$ cat src/rtl/pattern_scan_ctrl.sv
// Serial 4-bit pattern scanner with IDLE/SCAN/DONE control, optional overlap,
// and a saturating match counter with an optional auto-stop limit.
module pattern_scan_ctrl #(
  parameter int unsigned CNT_W = 8
) (
  input  logic             clk,
  input  logic             rst,
  input  logic             cfg_we,
  input  logic [3:0]       cfg_pattern,
  input  logic             cfg_overlap,
  input  logic [CNT_W-1:0] cfg_limit,
  input  logic             start,
  input  logic             abort,
  input  logic             x_valid,
  input  logic             x,
  output logic             z,
  output logic [CNT_W-1:0] match_cnt,
  output logic             busy,
  output logic             done
);

  localparam int unsigned PAT_W = 4;
  localparam int unsigned WIN_W = PAT_W - 1;
  localparam int unsigned FIL_W = 2;

  typedef enum logic [1:0] {
    IDLE = 2'd0,
    SCAN = 2'd1,
    DONE = 2'd2
  } state_t;

  state_t             r_state;
  logic [PAT_W-1:0]   r_pat;
  logic               r_ovl;
  logic [CNT_W-1:0]   r_lim;
  logic [WIN_W-1:0]   r_w;
  logic [FIL_W-1:0]   r_f;
  logic [CNT_W-1:0]   r_cnt;
  logic               r_busy;
  logic               r_done;

  logic               w_acc;
  logic               w_z;
  logic [CNT_W:0]     w_cnt_inc;
  logic               w_hit_lim;

  // A bit is consumed only while scanning and not being aborted.
  assign w_acc     = (r_state == SCAN) && x_valid && !abort;
  assign w_z       = w_acc && (r_f == FIL_W'(3)) && ({r_w, x} == r_pat);
  assign w_cnt_inc = {1'b0, r_cnt} + (CNT_W + 1)'(1);
  assign w_hit_lim = (r_lim != '0) && (w_cnt_inc == {1'b0, r_lim});

  assign z         = w_z;
  assign match_cnt = r_cnt;
  assign busy      = r_busy;
  assign done      = r_done;

  always_ff @(posedge clk) begin
    if (rst) begin
      r_state <= IDLE;
      r_pat   <= '0;
      r_ovl   <= 1'b0;
      r_lim   <= '0;
      r_w     <= '0;
      r_f     <= '0;
      r_cnt   <= '0;
      r_busy  <= 1'b0;
      r_done  <= 1'b0;
    end else begin
      r_done <= 1'b0;
      case (r_state)
        IDLE: begin
          // Config write wins over a simultaneous start.
          if (cfg_we) begin
            r_pat <= cfg_pattern;
            r_ovl <= cfg_overlap;
            r_lim <= cfg_limit;
          end else if (start) begin
            r_state <= SCAN;
            r_busy  <= 1'b1;
            r_cnt   <= '0;
            r_w     <= '0;
            r_f     <= '0;
          end
        end
        SCAN: begin
          if (abort) begin
            r_state <= IDLE;
            r_busy  <= 1'b0;
          end else if (x_valid) begin
            r_w <= {r_w[WIN_W-2:0], x};
            if (w_z && !r_ovl) begin
              r_f <= '0;
            end else if (r_f != FIL_W'(3)) begin
              r_f <= r_f + FIL_W'(1);
            end
            if (w_z) begin
              if (r_cnt != {CNT_W{1'b1}}) begin
                r_cnt <= w_cnt_inc[CNT_W-1:0];
              end
              if (w_hit_lim) begin
                r_state <= DONE;
                r_busy  <= 1'b0;
                r_done  <= 1'b1;
              end
            end
          end
        end
        DONE: begin
          r_state <= IDLE;
        end
        default: begin
          r_state <= IDLE;
          r_busy  <= 1'b0;
        end
      endcase
    end
  end

endmodule

$ cat config.mk
export PLATFORM = asap7
export DESIGN_NAME = pattern_scan_ctrl
export DESIGN_NICKNAME = d
export VERILOG_FILES = /design/src/rtl/pattern_scan_ctrl.sv
export SDC_FILE = /design/constraint.sdc
export NUM_CORES = 1
export LEC_CHECK = 0
export BUFFER_PORTS_ARGS = -buffer_cell BUFx2_ASAP7_75t_R
export CORE_MARGIN = 2.5
export CORE_UTILIZATION = 52
export CORNER = TC
export DETAILED_ROUTE_END_ITERATION = 8
export GPL_TIMING_DRIVEN = 0
export HOLD_SLACK_MARGIN = 3.0
export PLACE_DENSITY = 0.76
export SYNTH_ARGS = -nofsm -noshare
export SYNTH_HDL_FRONTEND = slang
export SYNTH_SLANG_ARGS = --single-unit
$ cat constraint.sdc
# times in ps, capacitances in fF
create_clock -name clk -period 335 [get_ports clk]
set_input_delay 67 -clock clk [delete_from_list [all_inputs] [get_ports clk]]
set_output_delay 67 -clock clk [all_outputs]
set_load 1 [all_outputs]
==> summary.txt, run 1 <==
Run
  • Max Cap Viol: 0

STA
  • Post-layout minimum cycle time: 310 ps
  • Worst slew pin tran: 62.5 ps
  • Final setup vio count: 0
  • Unrepaired setup endpoints after global routing: no
  • Setup TNS: 0 ps
  • Max-slew violations: 0
  • Fmax achieved: 3220 MHz
  • Final period util: 92.6%
  • Fin Clk Skew: 4.53 ps
  • Final Hold Viols: 0
  • Slew headroom: 80.5%
  • Hold Worst Slack: 34.4 ps

Final layout
  • Share of layout cells above drive strength 1: 38.9%
  • Multi-input logic area: 14.1 µm²
  • Reg area: 8.75 µm²
  • Nets: 260
  • Synth-to-layout area growth: 17.1%
  • # fillers: 269
  • Post-route cell area: 29.1 µm²
  • N_diodes: 0

Yosys
  • Post-synth top area share: 35.2%
  • Yosys top cell by area: DFFHQNx1
  • Syn Std Cell Area: 24.9 µm²
  • Largest cells by area after synthesis: DFFHQNx1, OA211x2, NAND2x1
  • Syn Nets: 221
  • Syn Area/Cell: 0.124 µm²
  • Yosys cell types: 27
  • Seq cells post-synth: 30
  • Synth warn: 1
  • Syn Inst Count: 201
  • Seq/Total Area, Yosys: 35.2%

Worst setup path
  • FF-to-FF setup slack: 38 ps
  • CP required: 268 ps
  • Setup crit start: r_state[0]
  • Worst path arrival time: 243 ps
  • Crit path launch type: flip-flop
  • Setup crit end: z
  • Crit path capture type: output pin
  • R2r startpoint: match_cnt[2]
  • Crit path kind: reg -> out
  • R2R Path End: r_state[1]
  • CP max FO: 7
  • Reg2Reg Depth: 7

Clock network
  • Clk slew on worst S/H paths: 29 ps
  • CTS H-tree depth: 2
  • Post-CTS Hold Buffers: 0
  • Clock root cell: BUFx2
  • CTS sink cnt: 30
  • Max Buffers Root-to-Sink: 2
  • CTS tree: built
  • Insertion delay to the later sink of the worst-skew pair: 50 ps
  • CTS buffer count: 5

Floorplanning
  • Die H: 11.9 µm
  • I/O pins: 31
  • Die Width: 11.9 µm
  • DIE AREA: 142 µm²
  • Initial Utilization: 55.9%
  • Rows: 24
  • Core area: 44.4 µm²

Global route
  • First-pass GRT wire length: 782 µm
  • Largest net degree at the start of global routing: 11
  • GR Overflow Total: 0
  • Total GRT Usage: 4.36%
  • Vias in the first global route: 1672

Detailed routing
  • Routed wl M4: 62 µm
  • Via density: 6.34
  • TritonRoute pass-1 iters: 3
  • Post-DRT Antenna Nets: 0
  • Detailed router's first-iteration violation count: 84
  • Via count: 1821
  • Routed Wire Length: 505 µm
  • Avg WL per Cell: 1.76 µm
  • DRC viols: 0
  • DRT M2 WL: 217 µm
  • M3 wire len: 212 µm

Hold path
  • HP Class: in -> reg

Pwr
  • Power Density: 7060 mW/mm²
  • Leakage: 26.1 nW
  • VDD IR-drop max: 1250 µV

Placed design
  • # port buffers: 30
  • Placed Area: 28.4 µm²
  • Hpwl dp: 396 µm
  • RePlAce Congestion: 0.537

Outcome
  • Outcome: complete, no violations
[worst min-delay path by stage]
| stage | startpoint | endpoint | slack, ps | cells after the start |
|---|---|---|---|---|
| floorplan | r_f[1] | r_f[1] | 68 | 2 |
| global placement | r_f[1] | r_f[1] | 71 | 2 |
| detailed placement | r_f[1] | r_f[1] | 71 | 2 |
| CTS | x_valid | r_state[1] | 34 | 2 |
| global route | x_valid | r_state[1] | 30 | 2 |
| finish | x_valid | r_state[1] | 34 | 2 |
[kinds of logic (layout without fill, tap and decap cells)]
family | after synthesis | in the layout | share of synthesized area [%]
and+or+nand+nor | 76 | 76 | 28.3
AOI/OAI and AO/OA | 48 | 48 | 21.2
buffers and inverters | 36 | 74 | 8.21
DFF | 30 | 30 | 35.2
xor gates and xnor gates | 11 | 11 | 7.16
[repair_timing]
action | CTS | global route
pin swaps | 0 | 2
resized for setup | 1 | 0
endpoints found under the setup margin | 1 | 1
setup buffers | 0 | 2
[cell usage in the layout, fill, tap and decap left out, types with 2 or more instances in the layout]
cell and instances:
AND2x2 4, AND3x1 9, AND4x1 5, AO21x1 9, AO32x1 3, AOI21x1 5
BUFx2 44, BUFx3 2, BUFx6f 2, DFFHQNx1 30, INVx1 24, NAND2x1 18
NAND3x1 2, NOR2x1 9, OA211x2 14, OA21x2 10, OAI21x1 4, OAI22x1 2
OR2x2 3, OR3x1 18, OR4x1 5, XNOR2x2 5, XOR2x2 5
[power breakdown]
part	switching [mW]	internal (mW)	total, mW
Combinational	0.0165	0.0185	0.0350
Sequential	0.00454	0.111	0.115
Clock	0.0346	0.0207	0.0553
[area by class of cell]
class | count | share of cell area, %
Timing Repair Buffer | 32 | 8.11
Clock buffer | 6 | 1.65
Multi-Input combinational cell | 135 | 48.3
Buffer | 11 | 3.25
Inverter | 25 | 3.81
Sequential cell | 30 | 30.0
Tap cell | 48 | 4.81
[registers in the layout, indices dropped and copies added, names as in the netlist]
| register | cells |
|---|---|
| r_lim | 8 |
| r_f | 2 |
| done | 1 |
| r_pat | 4 |
| r_w | 3 |
| r_state | 2 |
| match_cnt | 8 |
| busy | 1 |
| r_ovl | 1 |
[through the flow]
stage          std cells  worst slack (ps)  power, mW  util (%)
5_1_grt              287              13.7      0.211      65.5
4_1_cts              285              10.6      0.206      65.1
3_3_place_gp         279              35.9      0.154      64.0
3_5_place_dp         279              34.7      0.154      64.0
6_report             287              24.8      0.206      65.5
2_1_floorplan        201              41.9      0.146         -
[cell usage after synthesis]
cell type,count
NOR2x1,9
OAI22x1,2
AND3x1,9
AOI21x1,5
OA211x2,14
OA21x2,10
XNOR2x1,1
OR4x1,5
INVx1,25
OAI21x1,4
AO21x1,9
AO22x1,1
NAND2x1,18
OR5x1,1
NAND3x1,2
AND4x1,5
BUFx2,9
OR4x2,1
BUFx6f,2
AND4x2,1
OR2x2,3
AO32x1,3
DFFHQNx1,30
AND2x2,4
OR3x1,18
XNOR2x2,5
XOR2x2,5
[critical path, cell delays in order, from the launching register on]
cell and delay (ps):
DFFHQNx1 72, INVx2 28, AND4x1 45, NAND3x1 16, INVx1 11, BUFx2 19
[routing by layer]
metal | GRT usage (%) | vias to the layer above | part of all wire [%]
M7 | 0 | - | 0
M6 | 0 | 0 | 0
M5 | 1.20 | 0 | 2.4
M4 | 2.65 | 16 | 12
M3 | 7.77 | 96 | 42
M2 | 9.66 | 941 | 43
M1 | - | 768 | -
Note: power is estimated with default switching activity, not from simulation.
==> run 2: changes to the inputs <==
--- a/config.mk
+++ b/config.mk
@@ -13,6 +13,7 @@
 export GPL_TIMING_DRIVEN = 0
 export HOLD_SLACK_MARGIN = 3.0
 export PLACE_DENSITY = 0.76
+export SETUP_SLACK_MARGIN = 50.0
 export SYNTH_ARGS = -nofsm -noshare
 export SYNTH_HDL_FRONTEND = slang
 export SYNTH_SLANG_ARGS = --single-unit
==> run 2 against run 1 <==
  * Design area up 5.9%
  * Clock skew increased by 0.16 ps
  * Worst hold slack improved by 0.88 ps
  * Flip-flop and latch count unchanged
  * Non-clock buffer count is 17 higher
  * Die area is the same
  * Sequential share of layout area shrank 1.7 points
  * Maximum frequency up 6.9%
  * Worst setup slack better by 20 ps
  * Highest routed layer unchanged
  * Critical path type unchanged
==> summary.txt, run 2 (synthesis gave the netlist of run 1 again) <==
STA
  • Fin Clk Skew: 4.69 ps
  • Unrepaired setup endpoints after global routing: yes
  • Post-layout minimum cycle time: 290 ps
  • Worst slew pin tran: 63.9 ps
  • Setup TNS: 0 ps
  • Final period util: 86.6%
  • Worst setup margin: 44.8 ps
  • Slew headroom: 80.0%
  • Fmax achieved: 3450 MHz
  • Final setup vio count: 0
  • Max-slew violations: 0
  • Final Hold Viols: 0

Pwr
  • VDD IR-drop max: 1200 µV
  • Total power: 0.208 mW
  • Power Density: 6740 mW/mm²
  • Leakage: 30.0 nW

Worst setup path
  • Reg2Reg Depth: 8
  • Crit path launch type: flip-flop
  • R2r startpoint: r_pat[0]
  • R2R Path End: r_state[1]
  • CP max FO: 3
  • CP required: 268 ps
  • Setup crit start: r_pat[0]
  • FF-to-FF setup slack: 48 ps
  • Crit path kind: reg -> out
  • Worst path arrival time: 223 ps
  • Setup crit end: z
  • Crit path capture type: output pin

Clock network
  • CTS H-tree depth: 2
  • Post-CTS Hold Buffers: 0
  • CTS sink cnt: 30
  • CTS tree: built
  • Insertion delay to the later sink of the worst-skew pair: 50 ps
  • CTS buffer count: 5
  • Max Buffers Root-to-Sink: 2
  • Clock root cell: BUFx2
  • Clk slew on worst S/H paths: 29 ps

Floorplanning
  • I/O pins: 31
  • Core area: 44.4 µm²
  • Rows: 24
  • DIE AREA: 142 µm²
  • Initial Utilization: 55.9%
  • Die Width: 11.9 µm
  • Die H: 11.9 µm

Detailed routing
  • Routed wl M4: 67 µm
  • M3 wire len: 232 µm
  • Post-DRT Antenna Nets: 0
  • Detailed router's first-iteration violation count: 30
  • Via count: 1982
  • DRC viols: 0
  • TritonRoute pass-1 iters: 2
  • Avg WL per Cell: 1.75 µm
  • Routed Wire Length: 534 µm
  • Via density: 6.50
  • DRT M2 WL: 219 µm

Final layout
  • N_diodes: 0
  • Synth-to-layout area growth: 24.0%
  • Most frequent cells in the layout: BUFx2, DFFHQNx1, INVx1
  • Reg area: 8.75 µm²
  • Commonest non-fill, non-tap cell in the layout: BUFx2
  • Nets: 277
  • Share of layout cells above drive strength 1: 44.0%
  • Post-route cell area: 30.8 µm²
  • Multi-input logic area: 14.1 µm²
  • # fillers: 278

Global route
  • Total GRT Usage: 4.78%
  • Largest net degree at the start of global routing: 11
  • First-pass GRT wire length: 866 µm
  • GR Overflow Total: 0
  • Vias in the first global route: 1812

Placed design
  • # port buffers: 30
  • Placed Area: 28.4 µm²
  • Post-Place Setup Slack: 35.8 ps
  • RePlAce Congestion: 0.532
  • Hpwl dp: 392 µm

Outcome
  • Outcome: complete, no violations

Hold path
  • HP Class: in -> reg

Run
  • Max Cap Viol: 0
## run 2: area by class of cell
type	count	share of cell area (%)
buffer	11	3.22
inverter	25	3.60
tap	48	4.54
clock buffer	7	1.66
sequential	30	28.4
timing repair buffer	49	12.9
multi-input combinational	135	45.7
## run 2: per-layer routing
layer	vias up	GRT usage (%)	part of all wire, %
M7	-	0	0
M6	0	0	0
M5	0	1.26	2.6
M4	16	2.99	13
M3	115	8.75	43
M2	1049	10.3	41
M1	802	-	-
## run 2: what timing repair did
item / 4_1_cts / 5_1_grt
cloned: 0 / 0
pin swaps: 2 / 0
gates resized for setup: 6 / 0
setup buffers: 18 / 1
setup endpoints to repair: 6 / 5
## run 2: how the worst min path moves through the flow
stage                       start  slack [ps]  cells past startpoint    endpoint
after floorplan            r_f[1]          68                      2      r_f[1]
after global placement     r_f[1]          71                      2      r_f[1]
after detailed placement   r_f[1]          71                      2      r_f[1]
after CTS                 x_valid          34                      2  r_state[1]
after global routing      x_valid          32                      2  r_state[1]
final                     x_valid          35                      2  r_state[1]
## run 2: where the power goes
group	switching (mW)	internal, mW	leakage (nW)
Clock	0.0343	0.0210	0.477
Combinational	0.0174	0.0203	22.9
Sequential	0.00413	0.111	6.68
Total	0.0559	0.152	30.0
## run 2: stage by stage
step | utilization [%] | std cells | hold slack [ps]
floorplan | - | 201 | 68.2
global placement | 64.0 | 279 | 70.5
detailed placement | 64.0 | 279 | 70.7
CTS | 69.2 | 304 | 34.0
global route | 69.4 | 305 | 32.5
finish | 69.4 | 305 | 35.3
## run 2: worst max-delay path, stage by stage (launching register included)
cell,delay [ps]
DFFHQNx1,59
XOR2x2,37
AND3x2,33
NAND3x1,15
INVx1,10
BUFx2,19
